--- config.mk ---
export PLATFORM = asap7
export DESIGN_NAME = if_stage
export DESIGN_NICKNAME = d
export VERILOG_FILES = /design/src/rtl/if_stage.sv
export SDC_FILE = /design/constraint.sdc
export NUM_CORES = 1
export LEC_CHECK = 0
export CAP_MARGIN = 20
export CORE_ASPECT_RATIO = 0.75
export CORE_MARGIN = 1
export CORE_UTILIZATION = 40
export CORNER = TC
export CTS_BUF_LIST = BUFx4_ASAP7_75t_R BUFx8_ASAP7_75t_R
export CTS_CLUSTER_DIAMETER = 50
export DETAILED_ROUTE_END_ITERATION = 7
export DONT_BUFFER_PORTS = 1
export PLACE_DENSITY_LB_ADDON = 0.12
export SETUP_SLACK_MARGIN = 40.0
export SLEW_MARGIN = 20
export SYNTH_ARGS = -nofsm -noshare
export SYNTH_HDL_FRONTEND = slang
export SYNTH_SLANG_ARGS = --single-unit
--- constraint.sdc ---
# times in ps, capacitances in fF
create_clock -name clk -period 230 [get_ports clk]
set_clock_uncertainty 15 [all_clocks]
set_input_delay 23 -clock clk [delete_from_list [all_inputs] [get_ports clk]]
set_output_delay 23 -clock clk [all_outputs]
set_load 10 [all_outputs]
--- src/rtl/if_stage.sv ---
// Instruction fetch stage with IF/ID pipeline register and a one-entry skid buffer.
// One outstanding imem request at a time; PCCR redirects, LRCR saves a link address.
module if_stage #(
    parameter int              IW       = 16,
    parameter int              AW       = 8,
    parameter logic [AW-1:0]   RESET_PC = '0,
    parameter logic [3:0]      NOP_OP   = 4'h0
) (
    input  logic          clk,
    input  logic          rst,
    output logic          imem_req,
    output logic [AW-1:0] imem_addr,
    input  logic          imem_ack,
    input  logic [IW-1:0] imem_rdata,
    input  logic          stall,
    input  logic          PCCR,
    input  logic [AW-1:0] pc_target,
    input  logic          LRCR,
    output logic [3:0]    Oi,
    output logic [IW-1:0] ifid_instr,
    output logic [AW-1:0] ifid_pc,
    output logic          ifid_valid,
    output logic [AW-1:0] lr_out
);

    typedef enum logic {
        FETCH = 1'b0,
        HOLD  = 1'b1
    } state_t;

    state_t        state, state_n;
    logic [AW-1:0] pc, pc_n;
    logic [IW-1:0] ifid_instr_n;
    logic [AW-1:0] ifid_pc_n;
    logic          ifid_valid_n;
    logic [IW-1:0] skid_instr, skid_instr_n;
    logic [AW-1:0] skid_pc, skid_pc_n;
    logic          skid_valid, skid_valid_n;
    logic [AW-1:0] lr_n;
    logic          ifid_free;

    assign imem_req  = (state == FETCH) && !rst;
    assign imem_addr = pc;
    assign Oi        = ifid_valid ? ifid_instr[IW-1:IW-4] : NOP_OP;
    assign ifid_free = !ifid_valid || !stall;

    always_comb begin
        state_n      = state;
        pc_n         = pc;
        ifid_instr_n = ifid_instr;
        ifid_pc_n    = ifid_pc;
        ifid_valid_n = ifid_valid;
        skid_instr_n = skid_instr;
        skid_pc_n    = skid_pc;
        skid_valid_n = skid_valid;
        lr_n         = lr_out;

        if (PCCR) begin
            // Redirect wins: any ack this cycle is dropped and the skid is discarded.
            pc_n         = pc_target;
            ifid_valid_n = 1'b0;
            skid_valid_n = 1'b0;
            state_n      = FETCH;
        end else begin
            case (state)
                FETCH: begin
                    if (imem_ack) begin
                        pc_n = pc + AW'(1);
                        if (ifid_free) begin
                            ifid_instr_n = imem_rdata;
                            ifid_pc_n    = pc;
                            ifid_valid_n = 1'b1;
                        end else begin
                            skid_instr_n = imem_rdata;
                            skid_pc_n    = pc;
                            skid_valid_n = 1'b1;
                            state_n      = HOLD;
                        end
                    end else if (ifid_valid && !stall) begin
                        ifid_valid_n = 1'b0;
                    end
                end
                HOLD: begin
                    if (!stall) begin
                        ifid_instr_n = skid_instr;
                        ifid_pc_n    = skid_pc;
                        ifid_valid_n = 1'b1;
                        skid_valid_n = 1'b0;
                        state_n      = FETCH;
                    end
                end
                default: state_n = FETCH;
            endcase
        end

        if (LRCR) begin
            lr_n = ifid_pc + AW'(1);
        end
    end

    always_ff @(posedge clk) begin
        if (rst) begin
            state      <= FETCH;
            pc         <= RESET_PC;
            ifid_instr <= '0;
            ifid_pc    <= '0;
            ifid_valid <= 1'b0;
            skid_instr <= '0;
            skid_pc    <= '0;
            skid_valid <= 1'b0;
            lr_out     <= '0;
        end else begin
            state      <= state_n;
            pc         <= pc_n;
            ifid_instr <= ifid_instr_n;
            ifid_pc    <= ifid_pc_n;
            ifid_valid <= ifid_valid_n;
            skid_instr <= skid_instr_n;
            skid_pc    <= skid_pc_n;
            skid_valid <= skid_valid_n;
            lr_out     <= lr_n;
        end
    end

endmodule
; After elaboration in Yosys (flattened, before gate mapping)
; Index checks and enable logic that the tools add are counted.
[op_classes]
muxes = 21
n_reduce_logical = 12
eq_ne = 6
add_sub_neg = 2
bitwise_logic = 3
[op_table]
columns = op, count
row1 = 2-to-1 mux 16 bit, 3
row2 = 2-to-1 mux 8 bit, 6
row3 = case mux 16 bit (2 select lines), 1
row4 = adder 8 x 1 -> 8 bit (second input constant), 2
row5 = case mux 8 bit (2 select lines), 1
row6 = != test 2 bit (second input constant), 4
row7 = AND reduction 4 bit, 2
row8 = 2-to-1 mux 1 bit, 7
row9 = 2-to-1 mux 4 bit, 1
row10 = case mux 1 bit (2 select lines), 2
row11 = logical NOT 1 bit, 3
row12 = != test 3 x 2 -> 1 bit (second input constant), 1
row13 = != test 3 bit (second input constant), 1
row14 = inverter 1 bit, 3
row15 = AND reduction 3 bit, 1
row16 = logical AND 1 bit, 2
row17 = AND reduction 2 bit, 1
row18 = nonzero test 2 bit, 1
row19 = OR reduction 2 bit, 1
row20 = logical OR 1 bit, 1
[totals]
inputBits = 30
wordCells = 52
reg_bits = 66
output_inout_bits = 46

; Logic depth before layout (Yosys ltp)
; Gate-level depths: netlist (run 1).
[logic_depth]
ltp_word = 5
mapped_depth = 6
ltp_nobuf = 4

; Worst setup path before layout (run 1)
; Ideal clock, no wire load.
[synth_timing]
path_type = register to register
startpoint = register state
endpoint = register skid_instr[3]
stages_incl_launch_ff = 7
arrival_ps = 212.5
period_less_slack_ps = 247.6
path_slack_ps = -17.6
setup_time_ps = 20.1
n_path_buf = 2
t_required_ps = 194.9
path_cell_list = DFFHQNx1 -> BUFx6f -> NAND2x2 -> OR4x1 -> BUFx2 -> NAND2x1 -> OA211x2
[synth_between]
elab_chain_cells = 2
[synth_rtl]
columns = element, line_no
row1 = from (decl), 31  ; state_t state, state_n;
row2 = from (signal assigned), 113  ; state <= state_n;
row3 = inverter 1 bit, --
row4 = AND reduction 4 bit (no source line), --
row5 = to (signal assigned), 118  ; skid_instr <= skid_instr_n;
row6 = to (decl), 36  ; logic [IW-1:0] skid_instr, skid_instr_n;
; Every way passes these cells.
; A chain may end at the register's enable or synchronous reset.

; Worst setup path after layout (run 1)
[layout_timing]
startpoint = register state
endpoint = register ifid_instr[7]
[layout_between]
elab_chain_cells = 3
elab_cells_between_ends = 6
cone_classes = eq/ne (3) / mux (1) / bitwise (1) / reduce/logical (1)
[layout_rtl]
columns = element, line_no
row1 = inverter 1 bit, --
row2 = != test 2 bit (no source line), --
row3 = AND reduction 4 bit (no source line), --
row4 = to (signal assigned), 115  ; ifid_instr <= ifid_instr_n;
row5 = to (decl), 20  ; output logic [IW-1:0] ifid_instr,
; Parallel ways exist; a longest one is shown, timed or not.

==> results of run 1 <==
-- report_power, final --
part | internal, mW | leakage, nW | switching (mW)
logic | 0.106 | 57.9 | 0.118
registers | 0.358 | 14.8 | 0.0144
clock network | 0.0964 | 1.88 | 0.132
-- layout make-up --
| class | instances | area, um^2 | share of cell area |
|---|---|---|---|
| Multi-Input combinational cell | 227 | 23.3 | 0.338 |
| Inverter | 47 | 3.22 | 0.0468 |
| Clock buffer | 10 | 1.09 | 0.0159 |
| Clock inverter | 6 | 0.496 | 0.00720 |
| Tap cell | 68 | 1.98 | 0.0288 |
| Sequential cell | 66 | 19.3 | 0.280 |
| Timing Repair Buffer | 212 | 19.5 | 0.283 |
-- path summary, 6_finish.rpt --
check | end | depth (start not counted)
min reg2reg | lr_out[6] | 2
max reg2reg | ifid_instr[7] | 6
max | ifid_instr[7] | 6
min | imem_addr[7] | 4
-- registers in the layout, indices dropped and copies added (netlist names) --
name,cells
imem_addr,8
state,1
skid_pc,8
skid_instr,16
lr_out,8
ifid_pc,8
ifid_valid,1
ifid_instr,16
-- synth_stat cells --
cell type             number
DFFHQNx1_ASAP7_75t_R      66
NAND2x1_ASAP7_75t_R       55
OA211x2_ASAP7_75t_R       52
INVx1_ASAP7_75t_R         47
NOR2x1_ASAP7_75t_R        37
AO21x1_ASAP7_75t_R        29
BUFx2_ASAP7_75t_R         19
AND3x1_ASAP7_75t_R         9
OR3x1_ASAP7_75t_R          8
AND2x2_ASAP7_75t_R         7
OA21x2_ASAP7_75t_R         6
OAI21x1_ASAP7_75t_R        6
AO32x1_ASAP7_75t_R         5
BUFx3_ASAP7_75t_R          5
XNOR2x2_ASAP7_75t_R        5
OR4x1_ASAP7_75t_R          3
AO221x1_ASAP7_75t_R        2
BUFx6f_ASAP7_75t_R         2
OR5x1_ASAP7_75t_R          2
NAND2x2_ASAP7_75t_R        1
-- critical path, stage by stage, from the launching register on --
cell	delay, ps
DFFHQNx2_ASAP7_75t_R	72
BUFx6f_ASAP7_75t_R	27
NAND2x1_ASAP7_75t_R	11
AO221x2_ASAP7_75t_R	37
BUFx6f_ASAP7_75t_R	29
NAND2x1_ASAP7_75t_R	12
OA211x2_ASAP7_75t_R	36
-- cell families (layout without fill, tap and decap cells) --
group / count (synthesis) / count (layout) / share of synthesized area
and+or+nand+nor: 122 / 122 / 0.236
AOI/OAI and AO/OA: 100 / 100 / 0.235
buffers and inverters: 73 / 275 / 0.0910
DFF: 66 / 66 / 0.420
xor gates and xnor gates: 5 / 5 / 0.0175
-- repair_timing --
action | 4_1_cts | 5_1_grt
endpoints found under the hold margin | 52 | 0
setup buffers | 58 | 13
hold buffers | 94 | 0
resized for setup | 145 | 3
endpoints found under the setup margin | 109 | 111
pin swaps | 49 | 15
gates cloned | 4 | 0
-- routing by layer --
metal | GRT usage | up-vias | routed length, um
M7 | 0 | - | 0
M6 | 0 | 0 | 0
M5 | 0.0233 | 0 | 32
M4 | 0.0332 | 46 | 93
M3 | 0.154 | 193 | 463
M2 | 0.199 | 2087 | 464
M1 | - | 1617 | -
-- through the flow --
stage	setup slack (ps)	hold WS, ps	total power [mW]	util	std cells
after global routing	-26.3	3.63	0.849	0.609	636
final	-20.7	7.32	0.825	0.609	636
after floorplan	-11.6	5.16	0.508	-	366
after detailed placement	-12.5	6.35	0.528	0.441	451
after global placement	-9.91	6.59	0.527	0.441	451
after CTS	-17.1	4.31	0.824	0.598	623
==> impl_metrics.sql, run 1 <==
INSERT INTO impl_metrics (metric_group, metric, value, unit) VALUES
('run_status', 'run_status', 'finished with violations', ''),
('run_status', 'failed_checks', 'setup timing', ''),
('timing', 'hold_violations', '0', ''),
('drt', 'detailedRoute.firstPassIterationCount', '4', ''),
('synthesis', 'synth_largest_type_area_fraction', '0.420', ''),
('power_and_ir_drop', 'total_leakage_power', '74.6', 'nW'),
('clocking', 'clk_path_buf_depth', '2', ''),
('synthesis', 'ys_seq_area_frac', '0.420', ''),
('placement', 'placed_wire_length_estimate', '607', 'um'),
('timing', 'grt_setup_unrepaired', 'true', ''),
('global_routing', 'remaining_global_route_overflow', '0', ''),
('final_layout', 'n_antenna_cell', '0', ''),
('timing', 'min_period', '251', 'ps'),
('power_and_ir_drop', 'powerDensity', '12000', 'nW/um^2'),
('clocking', 'cts_tree', 'built', ''),
('setup_path', 'critical_path.max_fanout', '19', ''),
('final_layout', 'nets', '593', ''),
('setup_path', 'worst-r2r-setup-slack', '-21', 'ps'),
('die', 'dieArea', '162', 'um^2'),
('setup_path', 'worstSetupPathType', 'flop to flop', ''),
('drt', 'vias_per_cell', '6.20', ''),
('timing', 'setup_violations', '53', ''),
('timing', 'slew_headroom', '0.774', ''),
('clocking', 'worstSkewPairLatency', '62', 'ps'),
('global_routing', 'pin_count_of_the_biggest_net_entering_global_routing', '49', ''),
('job', 'drv.max_cap_violation_count', '0', ''),
('final_layout', 'proportion_of_layout_cells_with_a_drive_suffix_above_1', '0.629', ''),
('drt', 'wire_per_inst', '1.66', 'um'),
('setup_path', 'worstPathArrival', '293', 'ps'),
('timing', 'finalSetupTns', '-724', 'ps'),
('clocking', 'clock_sinks', '66', ''),
('clocking', 'cts_made_buffers', '9', ''),
('die', 'floorplan.core_area', '113', 'um^2'),
('synthesis', 'ys.warnings.count', '1', ''),
('synthesis', 'ys_seq_elements', '66', ''),
('synthesis', 'syn_nets', '396', ''),
('clocking', 'cts-root-buf', 'BUFx4_ASAP7_75t_R', ''),
('die', 'die_h', '11.3', 'um'),
('synthesis', 'syn_area_per_cell', '0.125', 'um^2'),
('timing', 'actual_slew_at_the_worst_max_slew_pin', '72.4', 'ps'),
('final_layout', 'most_frequent_cells_in_the_layout', 'BUFx2_ASAP7_75t_R (95), BUFx3_ASAP7_75t_R (83), DFFHQNx1_ASAP7_75t_R (64)', ''),
('global_routing', 'grt_first_pass_wirelength', '1750', 'um'),
('global_routing', 'number_of_global_route_vias_before_repair', '3806', ''),
('final_layout', 'layout.filler_cells', '603', ''),
('drt', 'antenna_viol_nets_final', '0', ''),
('timing', 'fmaxAchievable', '3.99', 'GHz'),
('timing', 'report.final.slew_viol_count', '0', ''),
('drt', 'drt_drc_violations_left', '0', ''),
('placement', 'gp_routability_congestion', '0.519', ''),
('die', 'floorplan.io_pins', '76', ''),
('clocking', 'cts_max_level', '3', ''),
('setup_path', 'worstSetupStartpoint', 'state', ''),
('die', 'die_width', '14.4', 'um'),
('timing', 'setup_slack', '-20.7', 'ps'),
('setup_path', 'endpoint_kind', 'flop', ''),
('setup_path', 'startpoint_type', 'flop', ''),
('hold_path', 'holdCritStartpoint', 'pc_target[7]', ''),
('final_layout', 'finalInstanceArea', '68.8', 'um^2'),
('power_and_ir_drop', 'ir_drop', '3.96', 'mV'),
('die', 'row_count', '34', ''),
('synthesis', 'synthDistinctLibCells', '20', ''),
('placement', 'place.port_buffers', '0', ''),
('drt', 'routed-via-count', '3943', ''),
('drt', 'postRouteWirelength', '1050', 'um'),
('global_routing', 'gr-usage-all-layers', '0.0837', ''),
('clocking', 'cts.clk_slew.worst_paths', '23', 'ps'),
('synthesis', 'syn_area', '45.8', 'um^2'),
('synthesis', 'synth.top_cells.by_area', 'DFFHQNx1_ASAP7_75t_R (42%), OA211x2_ASAP7_75t_R (13%), NAND2x1_ASAP7_75t_R (10%), NOR2x1_ASAP7_75t_R (7.1%), AO21x1_ASAP7_75t_R (5.5%)', ''),
('placement', 'postPlaceCellArea', '49.9', 'um^2'),
('synthesis', 'synth_top_cell_by_area', 'DFFHQNx1_ASAP7_75t_R', ''),
('hold_path', 'min-delay-path-class', 'input port to flop', ''),
('synthesis', 'synthesis.instances', '366', ''),
('drt', 'first_iter_violations', '94', ''),
('setup_path', 'worst_ep_required_time', '272', 'ps'),
('final_layout', 'synthToLayoutAreaGrowth', '50.1', '%'),
('die', 'start_util', '0.406', ''),
('setup_path', 'critical_path.reg2reg.startpoint', 'state', ''),
('timing', 'final_min_period_over_clock_period', '1.09', ''),
('final_layout', 'commonest_non_fill_non_tap_cell_in_the_layout', 'BUFx2_ASAP7_75t_R', '');
Power figures use the tool's default switching activity.
==> inputs of run 2 (changes only) <==
--- a/config.mk
+++ b/config.mk
@@ -14,7 +14,7 @@
 export CTS_CLUSTER_DIAMETER = 50
 export DETAILED_ROUTE_END_ITERATION = 7
 export DONT_BUFFER_PORTS = 1
-export PLACE_DENSITY_LB_ADDON = 0.12
+export PLACE_DENSITY = 0.69
 export SETUP_SLACK_MARGIN = 40.0
 export SLEW_MARGIN = 20
 export SYNTH_ARGS = -nofsm -noshare
==> run 2 against run 1 <==
  * The flow still finishes with violations (setup timing)
  * Global-route usage decreased by 0.22 points
  * Count of clock-buffer cells in the layout up 3
  * Hold slack better by 2.2 ps
  * Highest routed layer is now M6
==> impl_metrics.sql, run 2 (same netlist as run 1, synthesis figures left out) <==
INSERT INTO impl_metrics (metric_group, metric, value, unit) VALUES
('final_layout', 'most_frequent_cells_in_the_layout', 'BUFx2_ASAP7_75t_R (85), BUFx3_ASAP7_75t_R (78), DFFHQNx1_ASAP7_75t_R (64)', ''),
('final_layout', 'nets', '583', ''),
('job', 'drv.max_cap_violation_count', '0', ''),
('timing', 'grt_setup_unrepaired', 'true', ''),
('run_status', 'run_status', 'finished with violations', ''),
('die', 'floorplan.core_area', '113', 'um^2'),
('power_and_ir_drop', 'fin_total_pwr', '820', 'uW'),
('drt', 'postRouteWirelength', '1060', 'um'),
('clocking', 'cts-root-buf', 'BUFx4_ASAP7_75t_R', ''),
('global_routing', 'gr-usage-all-layers', '0.0814', ''),
('drt', 'wl_m4', '91', 'um'),
('placement', 'place.port_buffers', '0', ''),
('global_routing', 'pin_count_of_the_biggest_net_entering_global_routing', '39', ''),
('setup_path', 'critical_path.max_fanout', '16', ''),
('clocking', 'cts_tree', 'built', ''),
('drt', 'wire_per_inst', '1.70', 'um'),
('clocking', 'cts_max_level', '3', ''),
('setup_path', 'slowest_delay', '66', 'ps'),
('run_status', 'failed_checks', 'setup timing', ''),
('die', 'die_width', '14.4', 'um'),
('timing', 'min_period', '248', 'ps'),
('timing', 'slew_headroom', '0.744', ''),
('hold_path', 'min-delay-path-class', 'input port to flop', ''),
('setup_path', 'cp_num_buf_inv', '1', ''),
('timing', 'final_min_period_over_clock_period', '1.08', ''),
('placement', 'placed_wire_length_estimate', '612', 'um'),
('final_layout', 'n_antenna_cell', '0', ''),
('placement', 'dpl.cell_count', '452', ''),
('global_routing', 'remaining_global_route_overflow', '0', ''),
('setup_path', 'worst-r2r-setup-slack', '-18', 'ps'),
('die', 'die_h', '11.3', 'um'),
('setup_path', 'worstPathArrival', '281', 'ps'),
('drt', 'antenna_viol_nets_final', '0', ''),
('setup_path', 'worstSetupPathType', 'flop to flop', ''),
('final_layout', 'synthToLayoutAreaGrowth', '46.8', '%'),
('setup_path', 'startpoint_type', 'flop', ''),
('drt', 'drt_drc_violations_left', '0', ''),
('timing', 'finalSetupTns', '-623', 'ps'),
('clocking', 'cts.clk_slew.worst_paths', '20', 'ps'),
('final_layout', 'biggestRegsByFlops', 'ifid_instr x16, skid_instr x16', ''),
('power_and_ir_drop', 'powerDensity', '12200', 'nW/um^2'),
('placement', 'postPlaceCellArea', '50.0', 'um^2'),
('final_layout', 'commonest_non_fill_non_tap_cell_in_the_layout', 'BUFx2_ASAP7_75t_R', ''),
('global_routing', 'number_of_global_route_vias_before_repair', '3690', ''),
('clocking', 'cts_made_buffers', '9', ''),
('final_layout', 'proportion_of_layout_cells_with_a_drive_suffix_above_1', '0.596', ''),
('timing', 'actual_slew_at_the_worst_max_slew_pin', '81.9', 'ps'),
('power_and_ir_drop', 'total_leakage_power', '72.4', 'nW'),
('drt', 'routed-via-count', '3926', ''),
('die', 'start_util', '0.406', ''),
('clocking', 'clk_path_buf_depth', '2', ''),
('setup_path', 'path_delay_family', 'simple AND/OR/NAND/NOR gates', ''),
('timing', 'setup_slack', '-18.1', 'ps'),
('drt', 'first_iter_violations', '101', ''),
('timing', 'setup_violations', '54', ''),
('timing', 'fmaxAchievable', '4.03', 'GHz'),
('power_and_ir_drop', 'ir_drop', '3.46', 'mV'),
('setup_path', 'worst_ep_required_time', '263', 'ps'),
('drt', 'detailedRoute.firstPassIterationCount', '4', ''),
('final_layout', 'finalInstanceArea', '67.3', 'um^2'),
('setup_path', 'worst_path_max_delay_cell', 'DFFHQNx2_ASAP7_75t_R', ''),
('clocking', 'worstSkewPairLatency', '61', 'ps'),
('timing', 'hold_violations', '0', ''),
('final_layout', 'stdcell_count', '623', ''),
('die', 'row_count', '34', ''),
('die', 'dieArea', '162', 'um^2'),
('drt', 'm3RoutedLength', '483', 'um'),
('setup_path', 'endpoint_kind', 'flop', ''),
('global_routing', 'grt_first_pass_wirelength', '1700', 'um'),
('clocking', 'clock_sinks', '66', ''),
('placement', 'gp_routability_congestion', '0.518', ''),
('timing', 'report.final.slew_viol_count', '0', ''),
('setup_path', 'timing.critical_path.cells', 'NAND2x2, OR4x1, BUFx10, NAND2x1, OA211x2', ''),
('drt', 'vias_per_cell', '6.30', ''),
('drt', 'm2_length', '442', 'um'),
('die', 'floorplan.io_pins', '76', '');
## run 2: cell count changes in the layout (fill, tap and decap cells not counted), sizes merged
cell  previous run  this run
BUF            222       215
INV             53        47
## run 2: path summary, 6_finish.rpt
check / startpoint / endpoint / cells past startpoint
worst min-delay path: pc_target[7] / imem_addr[7] / 4
worst min register to register: lr_out[6] / lr_out[6] / 2
worst max register to register: state / skid_instr[6] / 5
worst max-delay path: state / skid_instr[6] / 5
## run 2: final cells by class
| type | instances | area [um^2] |
|---|---|---|
| timing repair buffer | 202 | 18.8 |
| inverter | 47 | 3.25 |
| clock buffer | 13 | 1.47 |
| fill | 543 | 45.8 |
| multi-input combinational | 227 | 22.5 |
| sequential | 66 | 19.3 |
| tap | 68 | 1.98 |
## run 2: power by group
group	total (mW)	internal (mW)	switching [mW]
clock	0.222	0.114	0.108
sequential	0.372	0.359	0.0135
combinational	0.225	0.107	0.119
total	0.820	0.580	0.240
## run 2: timing repair
item                       in CTS  in global routing
gates cloned                    1                  0
setup buffers                  53                 19
hold endpoints to repair       53                  1
resized for setup             118                 13
pin swaps                      23                 11
setup endpoints to repair     107                110
hold buffers                   84                  1
## run 2: worst reg2reg max path, stage by stage, from the launching register on
cell,delay [ps]
DFFHQNx2_ASAP7_75t_R,66
NAND2x2_ASAP7_75t_R,15
OR4x1_ASAP7_75t_R,52
BUFx10_ASAP7_75t_R,38
NAND2x1_ASAP7_75t_R,22
OA211x2_ASAP7_75t_R,28
## run 2: metrics by stage
stage               setup slack [ps]  utilization  hold WS, ps
floorplan                      -11.6            -         5.16
global placement               -9.55        0.443         5.79
detailed placement             -13.4        0.443         5.92
CTS                            -11.6        0.576        0.430
global route                   -21.0        0.595         6.05
finish                         -18.1        0.595         9.52
## run 2: per-layer routing
metal  part of all wire  up-vias  GRT usage
M1                    -     1594          -
M5                0.033        4     0.0241
M7                    0        -          0
M4                0.086       45     0.0354
M2                 0.42     2086      0.186
M6               0.0028        0          0
M3                 0.46      197      0.153
==> inputs of run 3 (changes only) <==
--- a/config.mk
+++ b/config.mk
@@ -8,13 +8,13 @@
 export CAP_MARGIN = 20
 export CORE_ASPECT_RATIO = 0.75
 export CORE_MARGIN = 1
-export CORE_UTILIZATION = 40
+export CORE_UTILIZATION = 45
 export CORNER = TC
 export CTS_BUF_LIST = BUFx4_ASAP7_75t_R BUFx8_ASAP7_75t_R
 export CTS_CLUSTER_DIAMETER = 50
 export DETAILED_ROUTE_END_ITERATION = 7
 export DONT_BUFFER_PORTS = 1
-export PLACE_DENSITY = 0.69
+export PLACE_DENSITY = 0.74
 export SETUP_SLACK_MARGIN = 40.0
 export SLEW_MARGIN = 20
 export SYNTH_ARGS = -nofsm -noshare
==> run 3 against run 2 <==
  * The run still ends with setup timing unresolved
  * Die area shrank 9.4%
  * Register-to-register slack lost 9 ps
  * Hold slack lost 3.6 ps
  * Maximum frequency shrank 3.3%
  * Combinational power grew 7%
  * Via count grew 5.8%
  * First-iteration DRC count shrank 12%
  * Critical endpoint is now skid_instr[9]
  * Final cell count grew 2.4%
  * Total power grew 5.0%
==> impl_metrics.sql, run 3 (same netlist as run 1, synthesis figures left out) <==
INSERT INTO impl_metrics (metric_group, metric, value, unit) VALUES
('timing', 'slew_headroom', '0.684', ''),
('timing', 'finalSetupTns', '-1273', 'ps'),
('final_layout', 'n_antenna_cell', '0', ''),
('power_and_ir_drop', 'powerDensity', '12100', 'nW/um^2'),
('setup_path', 'path_delay_family', 'simple AND/OR/NAND/NOR gates', ''),
('final_layout', 'commonest_non_fill_non_tap_cell_in_the_layout', 'BUFx2_ASAP7_75t_R', ''),
('final_layout', 'most_frequent_cells_in_the_layout', 'BUFx2_ASAP7_75t_R (87), BUFx3_ASAP7_75t_R (79), DFFHQNx1_ASAP7_75t_R (62)', ''),
('setup_path', 'worstSetupPathType', 'flop to flop', ''),
('drt', 'routed-via-count', '4152', ''),
('global_routing', 'number_of_global_route_vias_before_repair', '3710', ''),
('drt', 'drt_drc_violations_left', '0', ''),
('placement', 'placed_wire_length_estimate', '609', 'um'),
('drt', 'maxUsedRoutingLayer', 'M5', ''),
('clocking', 'cts_max_level', '3', ''),
('timing', 'fmaxAchievable', '3.90', 'GHz'),
('hold_path', 'min-delay-path-class', 'input port to flop', ''),
('clocking', 'clk_path_buf_depth', '2', ''),
('clocking', 'clock_sinks', '66', ''),
('clocking', 'worstSkewPairLatency', '63', 'ps'),
('timing', 'worst_hold_slack', '5.90', 'ps'),
('die', 'dieArea', '147', 'um^2'),
('job', 'drv.max_cap_violation_count', '0', ''),
('global_routing', 'grt_first_pass_wirelength', '1760', 'um'),
('run_status', 'failed_checks', 'setup timing', ''),
('timing', 'report.final.slew_viol_count', '0', ''),
('setup_path', 'worst_ep_required_time', '265', 'ps'),
('die', 'floorplan.io_pins', '76', ''),
('clocking', 'cts_made_buffers', '9', ''),
('die', 'floorplan.core_area', '100', 'um^2'),
('drt', 'm2_length', '477', 'um'),
('global_routing', 'remaining_global_route_overflow', '0', ''),
('drt', 'wire_per_inst', '1.86', 'um'),
('global_routing', 'pin_count_of_the_biggest_net_entering_global_routing', '31', ''),
('global_routing', 'gr-usage-all-layers', '0.0951', ''),
('drt', 'postRouteWirelength', '1190', 'um'),
('die', 'die_h', '10.7', 'um'),
('timing', 'setup_slack', '-26.7', 'ps'),
('clocking', 'cts.clk_slew.worst_paths', '24', 'ps'),
('final_layout', 'synthToLayoutAreaGrowth', '54.9', '%'),
('timing', 'grt_setup_unrepaired', 'true', ''),
('drt', 'm3RoutedLength', '556', 'um'),
('setup_path', 'critical_path.max_fanout', '15', ''),
('final_layout', 'proportion_of_layout_cells_with_a_drive_suffix_above_1', '0.638', ''),
('die', 'row_count', '32', ''),
('die', 'die_width', '13.7', 'um'),
('clocking', 'cts-root-buf', 'BUFx4_ASAP7_75t_R', ''),
('timing', 'hold_violations', '0', ''),
('setup_path', 'cp_num_buf_inv', '2', ''),
('drt', 'antenna_viol_nets_final', '0', ''),
('placement', 'gp_routability_congestion', '0.514', ''),
('final_layout', 'biggestRegsByFlops', 'ifid_instr x16, skid_instr x16', ''),
('power_and_ir_drop', 'ir_drop', '3.17', 'mV'),
('final_layout', 'nets', '599', ''),
('clocking', 'cts_tree', 'built', ''),
('final_layout', 'layout.filler_cells', '466', ''),
('setup_path', 'worstPathArrival', '292', 'ps'),
('setup_path', 'startpoint_type', 'flop', ''),
('setup_path', 'slowest_delay', '65', 'ps'),
('setup_path', 'endpoint_kind', 'flop', ''),
('drt', 'first_iter_violations', '89', ''),
('drt', 'wl_m4', '120', 'um'),
('drt', 'detailedRoute.firstPassIterationCount', '4', ''),
('timing', 'setup_violations', '62', ''),
('setup_path', 'worst_path_max_delay_cell', 'DFFHQNx2_ASAP7_75t_R', ''),
('placement', 'place.port_buffers', '0', ''),
('die', 'start_util', '0.457', ''),
('timing', 'min_period', '257', 'ps'),
('power_and_ir_drop', 'total_leakage_power', '79.4', 'nW'),
('drt', 'vias_per_cell', '6.51', ''),
('setup_path', 'timing.critical_path.cells', 'BUFx6f, NAND2x2, OR4x1, BUFx10, NAND2x1, OA211x2', ''),
('timing', 'actual_slew_at_the_worst_max_slew_pin', '101', 'ps'),
('timing', 'final_min_period_over_clock_period', '1.12', ''),
('run_status', 'run_status', 'finished with violations', '');
## run 3: metrics by stage
step / power, mW / utilization / instances / worst slack, ps / instance area [um^2]
after global routing: 0.881 / 0.708 / 638 / -31.9 / 71.0
final: 0.861 / 0.708 / 638 / -26.7 / 71.0
after floorplan: 0.508 / - / 366 / -11.6 / 46.3
after global placement: 0.526 / 0.497 / 447 / -9.11 / 49.8
after detailed placement: 0.527 / 0.497 / 447 / -12.2 / 49.8
after CTS: 0.840 / 0.666 / 608 / -21.4 / 66.8
## run 3: worst register-to-register path, stage by stage, from the launching register on
cell                  delay, ps
DFFHQNx2_ASAP7_75t_R         65
BUFx6f_ASAP7_75t_R           24
NAND2x2_ASAP7_75t_R          11
OR4x1_ASAP7_75t_R            48
BUFx10_ASAP7_75t_R           36
NAND2x1_ASAP7_75t_R          17
OA211x2_ASAP7_75t_R          28
## run 3: path summary, 6_finish.rpt
path / startpoint / cells past startpoint / to / slack (ps)
setup / recovery: state / 6 / skid_instr[9] / -27
hold / removal: pc_target[6] / 4 / imem_addr[6] / 6
setup reg to reg: state / 6 / skid_instr[9] / -27
hold reg to reg: lr_out[6] / 2 / lr_out[6] / 56
## run 3: what timing repair did
item,4_1_cts,5_1_grt
setup endpoints to repair,109,111
cloned,3,6
resized for setup,138,36
hold endpoints to repair,50,1
pin swaps,26,21
setup buffers,57,22
hold buffers,85,2
## run 3: final cells by class
type	count	area [um^2]	area share
multi-input combinational	227	23.4	0.330
timing repair buffer	218	21.4	0.302
sequential	66	19.3	0.272
inverter	47	3.24	0.0456
tap	64	1.87	0.0263
clock buffer	12	1.44	0.0203
clock inverter	4	0.292	0.00411
## run 3: power breakdown
part / internal, mW / switching (mW)
Sequential: 0.358 / 0.0145
Combinational: 0.116 / 0.125
Clock: 0.120 / 0.127
## run 3: layer usage
| metal | vias to the layer above | GRT usage |
|---|---|---|
| M1 | 1629 | - |
| M2 | 2191 | 0.222 |
| M3 | 284 | 0.179 |
| M4 | 48 | 0.0394 |
| M5 | 0 | 0.0251 |
| M6 | 0 | 0 |
| M7 | - | 0 |
